### src/rtl/hwag_angle_gen.sv
// Crank angle generator: subdivides each tooth pitch into 2^STEP_LOG2 time-interpolated
// steps, extrapolates across the missing-tooth gap and re-anchors on every tooth edge.
module hwag_angle_gen #(
    parameter int PCNT_WIDTH  = 24,
    parameter int TCNT_WIDTH  = 6,
    parameter int STEP_LOG2   = 6,
    parameter int TOOTH_TOP   = 57,
    parameter int GAP_TEETH   = 3,
    parameter int ANGLE_WIDTH = 12
) (
    input  logic                   clk,
    input  logic                   rst,
    input  logic                   edge_in,
    input  logic                   sync,
    input  logic                   ena,
    input  logic [PCNT_WIDTH-1:0]  period,
    output logic [ANGLE_WIDTH-1:0] angle,
    output logic                   angle_tick,
    output logic [TCNT_WIDTH-1:0]  tooth,
    output logic                   running,
    output logic                   stall,
    output logic                   lost_sync
);

    localparam int STEPS     = 1 << STEP_LOG2;
    localparam int SUB_WIDTH = $clog2(GAP_TEETH * STEPS);
    localparam logic [SUB_WIDTH-1:0]  CAP_NORM   = SUB_WIDTH'(STEPS - 1);
    localparam logic [SUB_WIDTH-1:0]  CAP_GAP    = SUB_WIDTH'(GAP_TEETH * STEPS - 1);
    localparam logic [TCNT_WIDTH-1:0] TOOTH_LAST = TCNT_WIDTH'(TOOTH_TOP);

    typedef enum logic [1:0] {
        IDLE,
        WAIT_SYNC,
        RUN
    } state_t;

    state_t                 state_q, state_d;
    logic                   edge_q, sync_q;
    logic [ANGLE_WIDTH-1:0] angle_q, angle_d;
    logic [TCNT_WIDTH-1:0]  tooth_q, tooth_d;
    logic [SUB_WIDTH-1:0]   sub_q, sub_d;
    logic [PCNT_WIDTH-1:0]  timer_q, timer_d;
    logic                   tick_q, tick_d;
    logic                   stall_q, stall_d;
    logic                   lost_q, lost_d;

    logic [PCNT_WIDTH-1:0]  step_period;
    logic [PCNT_WIDTH-1:0]  timer_reload;
    logic [TCNT_WIDTH-1:0]  tooth_inc;
    logic [ANGLE_WIDTH-1:0] jump_angle;
    logic [SUB_WIDTH-1:0]   cap;
    logic                   at_top;

    // A zero step period would stall the interpolator, so it is clamped to one clock.
    always_comb begin
        step_period  = period >> STEP_LOG2;
        timer_reload = (step_period == '0) ? '0 : step_period - PCNT_WIDTH'(1);
        at_top       = (tooth_q == TOOTH_LAST);
        cap          = at_top ? CAP_GAP : CAP_NORM;
        tooth_inc    = tooth_q + TCNT_WIDTH'(1);
        jump_angle   = ANGLE_WIDTH'(tooth_inc) << STEP_LOG2;
    end

    always_comb begin
        state_d = state_q;
        angle_d = angle_q;
        tooth_d = tooth_q;
        sub_d   = sub_q;
        timer_d = timer_q;
        stall_d = stall_q;
        tick_d  = 1'b0;
        lost_d  = 1'b0;

        if (!ena) begin
            state_d = IDLE;
            angle_d = '0;
            tooth_d = '0;
            sub_d   = '0;
            timer_d = '0;
            stall_d = 1'b0;
        end else begin
            case (state_q)
                IDLE: begin
                    state_d = WAIT_SYNC;
                end
                WAIT_SYNC: begin
                    if (edge_q && sync_q) begin
                        state_d = RUN;
                        angle_d = '0;
                        tooth_d = '0;
                        sub_d   = '0;
                        timer_d = timer_reload;
                        stall_d = 1'b0;
                        tick_d  = 1'b1;
                    end
                end
                RUN: begin
                    // Sync is only credible on the edge that closes the gap.
                    if ((sync_q && !at_top) || (edge_q && at_top && !sync_q)) begin
                        state_d = WAIT_SYNC;
                        angle_d = '0;
                        tooth_d = '0;
                        sub_d   = '0;
                        timer_d = '0;
                        stall_d = 1'b0;
                        lost_d  = 1'b1;
                    end else if (edge_q) begin
                        sub_d   = '0;
                        timer_d = timer_reload;
                        stall_d = 1'b0;
                        tick_d  = 1'b1;
                        if (at_top) begin
                            tooth_d = '0;
                            angle_d = '0;
                        end else begin
                            tooth_d = tooth_inc;
                            angle_d = jump_angle;
                        end
                    end else if (timer_q != '0) begin
                        timer_d = timer_q - PCNT_WIDTH'(1);
                    end else if (sub_q < cap) begin
                        sub_d   = sub_q + SUB_WIDTH'(1);
                        angle_d = angle_q + ANGLE_WIDTH'(1);
                        timer_d = timer_reload;
                        tick_d  = 1'b1;
                    end else begin
                        stall_d = 1'b1;
                    end
                end
                default: begin
                    state_d = IDLE;
                end
            endcase
        end
    end

    always_ff @(posedge clk or negedge rst) begin
        if (!rst) begin
            state_q <= IDLE;
            edge_q  <= 1'b0;
            sync_q  <= 1'b0;
            angle_q <= '0;
            tooth_q <= '0;
            sub_q   <= '0;
            timer_q <= '0;
            tick_q  <= 1'b0;
            stall_q <= 1'b0;
            lost_q  <= 1'b0;
        end else begin
            state_q <= state_d;
            edge_q  <= edge_in;
            sync_q  <= sync;
            angle_q <= angle_d;
            tooth_q <= tooth_d;
            sub_q   <= sub_d;
            timer_q <= timer_d;
            tick_q  <= tick_d;
            stall_q <= stall_d;
            lost_q  <= lost_d;
        end
    end

    assign angle      = angle_q;
    assign angle_tick = tick_q;
    assign tooth      = tooth_q;
    assign running    = (state_q == RUN);
    assign stall      = stall_q;
    assign lost_sync  = lost_q;

endmodule

### config.mk
export PLATFORM = asap7
export DESIGN_NAME = hwag_angle_gen
export DESIGN_NICKNAME = d
export VERILOG_FILES = /design/src/rtl/hwag_angle_gen.sv
export SDC_FILE = /design/constraint.sdc
export NUM_CORES = 1
export LEC_CHECK = 0
export BUFFER_PORTS_ARGS = -buffer_cell BUFx2_ASAP7_75t_R
export CAP_MARGIN = 5
export CORE_UTILIZATION = 55
export CORNER = BC
export CTS_BUF_LIST = BUFx2_ASAP7_75t_R BUFx4_ASAP7_75t_R BUFx8_ASAP7_75t_R
export DETAILED_ROUTE_END_ITERATION = 12
export PLACE_DENSITY_LB_ADDON = 0.12
export REMOVE_ABC_BUFFERS = 1
export SYNTH_ARGS = -nofsm -noshare
export SYNTH_HDL_FRONTEND = slang
export SYNTH_SLANG_ARGS = --single-unit
### constraint.sdc
# times in ps, capacitances in fF
create_clock -name clk -period 415 [get_ports clk]
set_input_delay 0 -clock clk [delete_from_list [all_inputs] [get_ports clk]]
set_output_delay 0 -clock clk [all_outputs]
set_load 5 [all_outputs]
==> results of run 1 <==
[cells in the final DEF, fill, tap and decap left out, drive strengths merged, types with 4 or more instances in the layout]
cell / instances
INV: 43
NOR2: 16
AOI22: 5
OR3: 15
OR5: 6
OA211: 6
OAI21: 13
NAND2: 15
BUF: 96
AO32: 14
TIEHI: 57
DFFASRHQN: 57
OAI22: 5
AND3: 24
AND2: 17
OR4: 11
AND5: 8
OR2: 7
XNOR2: 15
AOI21: 13
AND4: 13
OA21: 22
AO21: 39
AO221: 4
[final cells by class]
type	count	area [µm²]	area share [%]
tie	57	2.49	3.83
clock buffer	11	1.01	1.55
timing repair buffer	85	6.23	9.58
clock inverter	5	0.350	0.538
inverter	38	1.66	2.56
tap	72	2.10	3.23
multi-input combinational	279	29.6	45.5
sequential	57	21.6	33.2
[critical path, cell delays in order (launching register included)]
cell,delay [ps]
DFFASRHQNx1,60
OR2x2,24
OR5x1,55
AO21x1,44
NAND2x1,50
AND2x2,40
AO21x1,19
AO32x1,19
[sequential cells by signal (all words and copies together), names as in the netlist]
register	count
edge_q	1
sync_q	1
angle	12
timer_q	24
lost_sync	1
sub_q	8
state_q	2
stall	1
tooth	6
angle_tick	1
[cells by family (layout without fill, tap and decap cells)]
| kind of cell | count (synthesis) | after routing | synth area share, % |
|---|---|---|---|
| simple gates | 135 | 135 | 23.7 |
| compound gates | 126 | 126 | 25.6 |
| flops | 57 | 57 | 39.8 |
| buf+inv | 56 | 139 | 5.64 |
| xor+xnor | 16 | 16 | 4.73 |
| fa+ha+maj | 2 | 2 | 0.483 |
| other cells | 1 | 57 | 0.0806 |
[where the power goes]
group	switching, mW	internal, mW
clock	0.0805	0.0558
combinational	0.0552	0.0459
sequential	0.0120	0.137
[metal layers]
layer | wire length [µm] | up-vias | global-route usage, %
M2 | 365 | 2433 | 20.9
M6 | 0 | 0 | 0
M7 | 0 | - | 0
M4 | 103 | 29 | 2.85
M3 | 587 | 261 | 20.9
M5 | 31 | 0 | 2.95
M1 | - | 1653 | -
[worst min path at each step]
| stage | start | end | cells past startpoint |
|---|---|---|---|
| floorplan | rst | angle[0] | 0 |
| finish | period[18] | timer_q[12] | 5 |
| global placement | sync | sync_q | 1 |
| global route | period[6] | timer_q[0] | 5 |
| detailed placement | edge_in | edge_q | 1 |
| CTS | period[7] | timer_q[1] | 4 |
[timing repair]
item / 4_1_cts / 5_1_grt
endpoints found under the setup margin: 0 / 0
endpoints found under the hold margin: 65 / 2
hold buffers: 37 / 2
[stage by stage]
| stage | instances | setup slack [ps] | util, % | cell area, µm² |
|---|---|---|---|---|
| floorplan | 431 | 97.6 | - | 55.3 |
| global placement | 549 | 95.2 | 63.3 | 60.8 |
| detailed placement | 549 | 92.6 | 63.3 | 60.8 |
| CTS | 602 | 86.7 | 67.5 | 64.9 |
| global route | 604 | 76.0 | 67.7 | 65.0 |
| finish | 604 | 83.4 | 67.7 | 65.0 |
==> summary.md, run 1 <==
| Metric | Value |
|---|---|
| Yosys warns | `1` |
| Worst-margin pin slew | `191 ps` |
| Die Y-Extent | `11.9 µm` |
| Ys async rst share | `100%` |
| Relative slew margins | `40.3%` |
| Drt wl/cell | `1.80 µm` |
| Final max-slew violation count | `0` |
| Finish-stage setup viols | `0` |
| Syn Inst Count | `between 300 and 400` |
| Nature of the critical path startpoint | `flip-flop` |
| Final #Nets | `556` |
| Final setup TNS | `0 ps` |
| Routed WL | `1090 µm` |
| Synth area leaders | `DFFASRHQNx1 40%, AO21x1 5.6%, XNOR2x2 4.4%` |
| Number of library cell types mapped by synthesis | `35` |
| Largest net degree at the start of global routing | `58` |
| Post-route DRC violation count | `0` |
| Via count | `4,376` |
| Lkg Pwr | `31.8 nW` |
| Antenna cells | `0` |
| Total congestion overflow | `0` |
| Hold_ws | `2.16 ps` |
| Sinks on Clock Net | `57` |
| DRT iter0 DRCs | `between 150 and 200` |
| Core ar. | `96.1 µm²` |
| Critical path origin | `tooth[4]` |
| Max-Cap Viols | `0` |
| Routed Antenna Nets | `0` |
| Root Driver | `BUFx2` |
| Post-CTS resize count | `0` |
| Kind of critical path | `reg -> reg` |
| Placed wire-length estimate | `760 µm` |
| Final Total Pwr | `0.386 mW` |
| Vias per cell | `around 7.2` |
| FF-to-FF End | `angle[6]` |
| Post-synth top flop | `DFFASRHQNx1` |
| Most numerous cell in the Yosys netlist | `DFFASRHQNx1` |
| Setup Buffers After CTS | `0` |
| Crit path to | `angle[6]` |
| FF-to-FF setup slack | `~83 ps` |
| CP max FO | `15` |
| Area grow syn2layout | `19.8%` |
| First-pass DRT Iterations | `4` |
| Depth of the most critical reg-to-reg path | `7` |
| PD cells | `~6000 nW/µm²` |
| Width of the die | `11.9 µm` |
| First-pass GRT wire length | `1820 µm` |
| Required @ worst endpoint | `446 ps` |
| Row cnt | `36` |
| Share of cells above drive strength 1 | `33.5%` |
| Reg-to-Reg Start | `tooth[4]` |
| RSZ-0062 raised after global routing | `false` |
| Peak VDD IR | `0.00165 V` |
| Period minus WS final | `332 ps` |
| Max Fclk | `3020 MHz` |
| Clock Latency Late Sink | `45 ps` |
| CTS max path bufs | `2` |
| Hold Crit Class | `in -> reg` |
| Max H-tree Level | `3` |
| Number of global-route vias before repair | `between 4,000 and 5,000` |
| Post-Route Skew | `3.94 ps` |
| Port buffer count | `44` |
| Gpl congestion | `0.548` |
| CTS tree | `built` |
| IO Count | `51` |
| Mapped Area | `54.3 µm²` |
| Leading area contributor after synthesis | `DFFASRHQNx1` |
| Clock slew at reported path FFs | `23 ps` |
| Avg Synthesized Cell Area | `0.138 µm²` |
| Top-area cell type share of the netlist area | `roughly two fifths` |
| Critical Path End Type | `flip-flop` |
| Initial Util | `56.5%` |
| Post-synthesis register bit count | `57` |
| # fillers | `531` |
| Post-synth top cells | `57 x DFFASRHQNx1, 38 x INVx1, 35 x AO21x1` |
| Die footprint | `~140 µm²` |
| Final hold violation count | `0` |
| All-Layer GR Usage | `about a tenth` |
| Tcrit/Tclk final | `approximately 80%` |
| Status | `finished clean` |
| Crit path DAT | `363 ps` |
| Num CTS Buffers | `9` |
| Post-synthesis sequential area ratio | `39.8%` |
Note: power is estimated with default switching activity, not from simulation.
==> inputs of run 2 (changes only) <==
Clock period 415 ps to 270 ps, I/O delays scaled along.
==> run 2 against run 1 <==
Against the previous run: clock power is 43% higher; non-clock buffer count is 45 higher; critical path depth is 1 higher; critical path type unchanged; largest cell class unchanged.
==> summary.md, run 2 (synthesis results as in run 1) <==
| Metric | Value |
|---|---|
| Gpl congestion | `0.555 (was 0.548)` |
| Lkg Pwr | `37.0 nW (was 31.8 nW)` |
| Share of cells above drive strength 1 | `38.8% (was 33.5%)` |
| Final max-slew violation count | `0 (unchanged)` |
| PD cells | `8680 nW/µm² (was 5940 nW/µm²)` |
| All-Layer GR Usage | `10.4% (was 9.77%)` |
| Reg-to-Reg Start | `tooth[3] (was tooth[4])` |
| Top reg by flops | `timer_q (unchanged)` |
| Placed wire-length estimate | `829 µm (was 760 µm)` |
| Design area | `69.1 µm² (was 65.0 µm²)` |
| Hold_ws | `1.53 ps (was 2.16 ps)` |
| Finish-stage setup viols | `0 (unchanged)` |
| Critical Path End Type | `flip-flop (unchanged)` |
| CTS max path bufs | `2 (unchanged)` |
| Relative slew margins | `39.3% (was 40.3%)` |
| Final Total Pwr | `0.600 mW (was 0.386 mW)` |
| Port buffer count | `44 (unchanged)` |
| Area grow syn2layout | `27.2% (was 19.8%)` |
| Final #Nets | `601 (was 556)` |
| Post-Route Skew | `3.69 ps (was 3.94 ps)` |
| Hold Crit Class | `in -> async (was in -> reg)` |
| Max H-tree Level | `3 (unchanged)` |
| Drt wl/cell | `1.77 µm (was 1.80 µm)` |
| Largest net degree at the start of global routing | `58 (unchanged)` |
| Final hold violation count | `0 (unchanged)` |
| Most frequent cells in the layout | `96 x BUFx2, 57 x DFFASRHQNx1, 57 x TIEHIx1, 40 x BUFx3, 38 x INVx1 (was 92 x BUFx2, 57 x DFFASRHQNx1, 57 x TIEHIx1, 38 x INVx1, 35 x AO21x1)` |
| FF-to-FF setup slack | `7 ps (was 83 ps)` |
| First-pass GRT wire length | `1900 µm (was 1820 µm)` |
| Row cnt | `36 (unchanged)` |
| CP max FO | `12 (was 15)` |
| Final setup TNS | `0 ps (unchanged)` |
| Required @ worst endpoint | `302 ps (was 446 ps)` |
| Clock slew at reported path FFs | `22 ps (was 23 ps)` |
| Core ar. | `96.1 µm² (unchanged)` |
| Die footprint | `142 µm² (unchanged)` |
| DRT iter0 DRCs | `96 (was 193)` |
| Total congestion overflow | `0 (unchanged)` |
| IO Count | `51 (unchanged)` |
| Peak VDD IR | `0.00353 V (was 0.00165 V)` |
| Kind of critical path | `reg -> reg (unchanged)` |
| Initial Util | `56.5% (unchanged)` |
| Via count | `4,508 (was 4,376)` |
| Max FFs per register | `24 (unchanged)` |
| Clock Latency Late Sink | `45 ps (about the same)` |
| Width of the die | `11.9 µm (unchanged)` |
| Vias per cell | `6.95 (was 7.25)` |
| Max Fclk | `3800 MHz (was 3020 MHz)` |
| Num CTS Buffers | `9 (unchanged)` |
| Nature of the critical path startpoint | `flip-flop (unchanged)` |
| Max-Cap Viols | `0 (unchanged)` |
| Depth of the most critical reg-to-reg path | `8 (was 7)` |
| FF-to-FF End | `timer_q[1] (was angle[6])` |
| CTS tree | `built (unchanged)` |
| Die Y-Extent | `11.9 µm (unchanged)` |
| Status | `finished clean (unchanged)` |
| Crit path DAT | `295 ps (was 363 ps)` |
| Routed WL | `1150 µm (was 1090 µm)` |
| Period minus WS final | `263 ps (was 332 ps)` |
| Routed Antenna Nets | `0 (unchanged)` |
| Number of global-route vias before repair | `4,322 (was 4,097)` |
| Most common cell after layout, fill and taps aside | `BUFx2 (unchanged)` |
| Post-route DRC violation count | `0 (unchanged)` |
| Sinks on Clock Net | `57 (unchanged)` |
| Placed cell area | `64.6 µm² (was 60.8 µm²)` |
| Antenna cells | `0 (unchanged)` |
| Worst-margin pin slew | `194 ps (was 191 ps)` |
| First-pass DRT Iterations | `4 (unchanged)` |
| Setup Buffers After CTS | `0 (unchanged)` |
| Tcrit/Tclk final | `97.4% (was 79.9%)` |
| Root Driver | `BUFx2 (unchanged)` |
| RSZ-0062 raised after global routing | `false (unchanged)` |
run 2: worst max-delay path by stage:
stage / from / to / slack, ps
6_report: tooth[3] / timer_q[1] / 7
3_3_place_gp: timer_q[4] / angle[9] / 10
3_5_place_dp: timer_q[4] / angle[9] / 7
4_1_cts: timer_q[4] / angle[9] / 4
5_1_grt: tooth[3] / timer_q[1] / 3
2_1_floorplan: tooth[2] / angle[6] / -47
run 2: power breakdown:
| part | total (mW) | internal (mW) | switching (mW) | leakage [nW] |
|---|---|---|---|---|
| combinational | 0.185 | 0.0871 | 0.0974 | 30.3 |
| clock | 0.194 | 0.0696 | 0.125 | 0.788 |
| sequential | 0.221 | 0.210 | 0.0111 | 5.90 |
run 2: timing repair:
item | CTS | global route
hold endpoints to repair | 77 | 4
setup endpoints to repair | 0 | 5
gates resized for setup | 0 | 1
hold buffers | 39 | 4
run 2: routing by layer:
| metal | vias to the layer above | GRT usage [%] | wire [µm] |
|---|---|---|---|
| M3 | 265 | 22.5 | 612 |
| M2 | 2466 | 21.9 | 375 |
| M5 | 0 | 3.37 | 39 |
| M4 | 35 | 2.76 | 118 |
| M1 | 1742 | - | - |
| M6 | 0 | 0 | 0 |
| M7 | - | 0 | 0 |
run 2: worst max-delay path, cell delays in order, from the launching register on:
cell and delay, ps:
DFFASRHQNx1 50, OR2x2 20, OR5x1 45, AO21x1 33
OA31x2 39, BUFx6f 25, OA21x2 16, NOR2x1 7
AO21x2 12
run 2: final cells by class:
class | count | area, µm²
timing repair buffer | 130 | 10.3
tap | 72 | 2.10
sequential | 57 | 21.6
fill | 532 | 27.0
clock buffer | 10 | 0.831
clock inverter | 6 | 0.394
tie | 57 | 2.49
multi-input combinational | 279 | 29.7
inverter | 38 | 1.66
run 2: per-stage QoR:
stage,instances,setup slack [ps],utilization (%)
3_5_place_dp,590,7.19,67.2
6_report,649,6.90,71.9
5_1_grt,649,2.87,71.9
2_1_floorplan,431,-47.4,-
4_1_cts,645,4.43,71.5
3_3_place_gp,590,10.2,67.2
==> inputs of run 3 (changes only) <==
Settings changed: PLACE_DENSITY from default to 0.91, PLACE_DENSITY_LB_ADDON 0.12 to default.
==> run 3 against run 2 <==
Against the previous run: hold slack got worse by 1.4 ps; sequential share of layout area rose by 0.086 points; die area did not move; fmax rose by 1.0%; critical path type unchanged; critical endpoint is now sub_q[2].
==> summary.md, run 3 (synthesis results as in run 1) <==
| Metric | Value |
|---|---|
| CP most frequent cell | `AND5x1` |
| Number of global-route vias before repair | `4,371 (was 4,322)` |
| Period minus WS final | `260 ps (was 263 ps)` |
| Max FFs per register | `24 (unchanged)` |
| Critical path origin | `timer_q[4] (was tooth[3])` |
| Gpl congestion | `0.596 (was 0.555)` |
| Kind of critical path | `reg -> reg (unchanged)` |
| Most frequent cells in the layout | `93 x BUFx2, 57 x DFFASRHQNx1, 57 x TIEHIx1, 40 x BUFx3, 38 x INVx1 (was 96 x BUFx2, 57 x DFFASRHQNx1, 57 x TIEHIx1, 40 x BUFx3, 38 x INVx1)` |
| Antenna cells | `0 (unchanged)` |
| Required @ worst endpoint | `302 ps (about the same)` |
| Worst-margin pin slew | `190 ps (was 194 ps)` |
| Area grow syn2layout | `26.9% (was 27.2%)` |
| First-pass DRT Iterations | `4 (unchanged)` |
| Crit path buf inv count | `1 (unchanged)` |
| Routed Antenna Nets | `0 (unchanged)` |
| Finish-stage setup viols | `0 (unchanged)` |
| Reg-to-Reg Start | `timer_q[4] (was tooth[3])` |
| Wire length on M2 | `365 µm (was 375 µm)` |
| Die Y-Extent | `11.9 µm (unchanged)` |
| Comb pwr share | `30.5% (was 30.8%)` |
| Final #Nets | `597 (was 601)` |
| DRT iter0 DRCs | `128 (was 96)` |
| Clock Latency Late Sink | `46 ps (was 45 ps)` |
| Most common cell after layout, fill and taps aside | `BUFx2 (unchanged)` |
| Drt wl/cell | `1.82 µm (was 1.77 µm)` |
| RSZ-0062 raised after global routing | `false (unchanged)` |
| Initial Util | `56.5% (unchanged)` |
| Nature of the critical path startpoint | `flip-flop (unchanged)` |
| Clock slew at reported path FFs | `24 ps (was 22 ps)` |
| CP max stage delay | `48 ps (was 50 ps)` |
| PD cells | `8800 nW/µm² (was 8680 nW/µm²)` |
| All-Layer GR Usage | `10.6% (was 10.4%)` |
| Status | `finished clean (unchanged)` |
| Lkg Pwr | `37.0 nW (about the same)` |
| Via count | `4,645 (was 4,508)` |
| CP max FO | `11 (was 12)` |
| CTS max path bufs | `2 (unchanged)` |
| Total congestion overflow | `0 (unchanged)` |
| Top reg by flops | `timer_q (unchanged)` |
| Width of the die | `11.9 µm (unchanged)` |
| Max Fclk | `3840 MHz (was 3800 MHz)` |
| IO Count | `51 (unchanged)` |
| Internal power | `0.371 mW (was 0.367 mW)` |
| Setup Buffers After CTS | `0 (unchanged)` |
| Post-route insts no fill | `645 (was 649)` |
| Critical Path End Type | `flip-flop (unchanged)` |
| Root Driver | `BUFx2 (unchanged)` |
| Largest net degree at the start of global routing | `58 (unchanged)` |
| Placed Cells incl. Taps | `590 (unchanged)` |
| Post-route DRC violation count | `0 (unchanged)` |
| Crit path DAT | `292 ps (was 295 ps)` |
| Top routing layer in use | `M5 (unchanged)` |
| Final hold violation count | `0 (unchanged)` |
| Core ar. | `96.1 µm² (unchanged)` |
| Wire length on M3 | `634 µm (was 612 µm)` |
| Row cnt | `36 (unchanged)` |
| Max-Cap Viols | `0 (unchanged)` |
| Max H-tree Level | `3 (unchanged)` |
| Die footprint | `142 µm² (unchanged)` |
| Routed WL | `1180 µm (was 1150 µm)` |
| First-pass GRT wire length | `1950 µm (was 1900 µm)` |
| CTS tree | `built (unchanged)` |
| WL M4 | `148 µm (was 118 µm)` |
| CP top delay family | `simple AND/OR/NAND/NOR gates (was compound AO/OA/AOI/OAI gates)` |
| Peak VDD IR | `0.00278 V (was 0.00353 V)` |
| Tcrit/Tclk final | `96.5% (was 97.4%)` |
| Hold Crit Class | `in -> async (unchanged)` |
| Relative slew margins | `40.6% (was 39.3%)` |
| Slowest-stage cell, CP | `DFFASRHQNx1 (unchanged)` |
| Post-Route Skew | `4.77 ps (was 3.69 ps)` |
| Sw Ratio | `38.9% (about the same)` |
| Clock share of power | `33.1% (was 32.4%)` |
| Num CTS Buffers | `9 (unchanged)` |
| Placed wire-length estimate | `857 µm (was 829 µm)` |
| Reg power frac | `36.5% (was 36.8%)` |
| Sinks on Clock Net | `57 (unchanged)` |
| Final core occ | `71.7% (was 71.9%)` |
| NetSw | `0.235 mW (was 0.233 mW)` |
| Vias per cell | `7.20 (was 6.95)` |
| Share of cells above drive strength 1 | `38.4% (was 38.8%)` |
| Port buffer count | `44 (unchanged)` |
| Final max-slew violation count | `0 (unchanged)` |
| Cells along the critical path | `AND5x1 -> AND5x1 -> AND5x1 -> NAND3x2 -> BUFx3 -> OR3x1 -> NAND2x1 -> AND3x1 (was OR2x2 -> OR5x1 -> AO21x1 -> OA31x2 -> BUFx6f -> OA21x2 -> NOR2x1 -> AO21x2)` |
## run 3: what timing repair did
| item | 4_1_cts | 5_1_grt |
|---|---|---|
| endpoints found under the hold margin | 72 | 0 |
| hold buffers | 39 | 0 |
| gates resized for setup | 0 | 2 |
| setup endpoints to repair | 0 | 6 |
## run 3: power groups by stage
stage | Sequential, mW | Clock, mW | Combinational [mW]
floorplan | 0.232 | 0 | 0.110
global route | 0.222 | 0.211 | 0.192
global placement | 0.227 | 0 | 0.166
CTS | 0.221 | 0.200 | 0.181
detailed placement | 0.227 | 0 | 0.169
finish | 0.221 | 0.200 | 0.185
## run 3: final cells by class
class	instances	area, µm²
inverter	38	1.66
tap	72	2.10
clock buffer	11	0.904
timing repair buffer	126	9.99
clock inverter	5	0.365
fill	448	27.2
multi-input combinational	279	29.8
sequential	57	21.6
tie	57	2.49
## run 3: per-stage QoR
stage | worst slack [ps] | cell area [µm²] | power [mW] | hold slack, ps | setup TNS [ps]
2_1_floorplan | -47.4 | 55.3 | 0.342 | -16.9 | -882
3_3_place_gp | 12.3 | 64.6 | 0.393 | 1.09 | 0
3_5_place_dp | 8.43 | 64.6 | 0.396 | 1.22 | 0
4_1_cts | 2.65 | 68.7 | 0.602 | 0.668 | 0
5_1_grt | 3.43 | 68.9 | 0.624 | 0.280 | 0
6_report | 9.51 | 68.9 | 0.606 | 0.172 | 0
## run 3: worst paths after layout
path,depth (start not counted),endpoint,slack [ps]
setup / recovery,8,sub_q[2],10
hold / removal,2,timer_q[1],0.2
setup reg to reg,8,sub_q[2],10
hold reg to reg,1,timer_q[15],42
max in group asynchronous,2,angle[0],228
min in group clk,5,timer_q[0],1
## run 3: routing by layer
layer | global-route usage (%) | up-vias
M7 | 0 | -
M2 | 22.4 | 2504
M5 | 2.89 | 0
M3 | 23.0 | 372
M1 | - | 1734
M6 | 0 | 0
M4 | 3.22 | 35
## run 3: worst register-to-register path, stage by stage (launching register included)
cell and delay [ps]:
DFFASRHQNx1 48, AND5x1 34, AND5x1 32, AND5x1 39, NAND3x2 20, BUFx3 22
OR3x1 24, NAND2x1 10, AND3x1 18
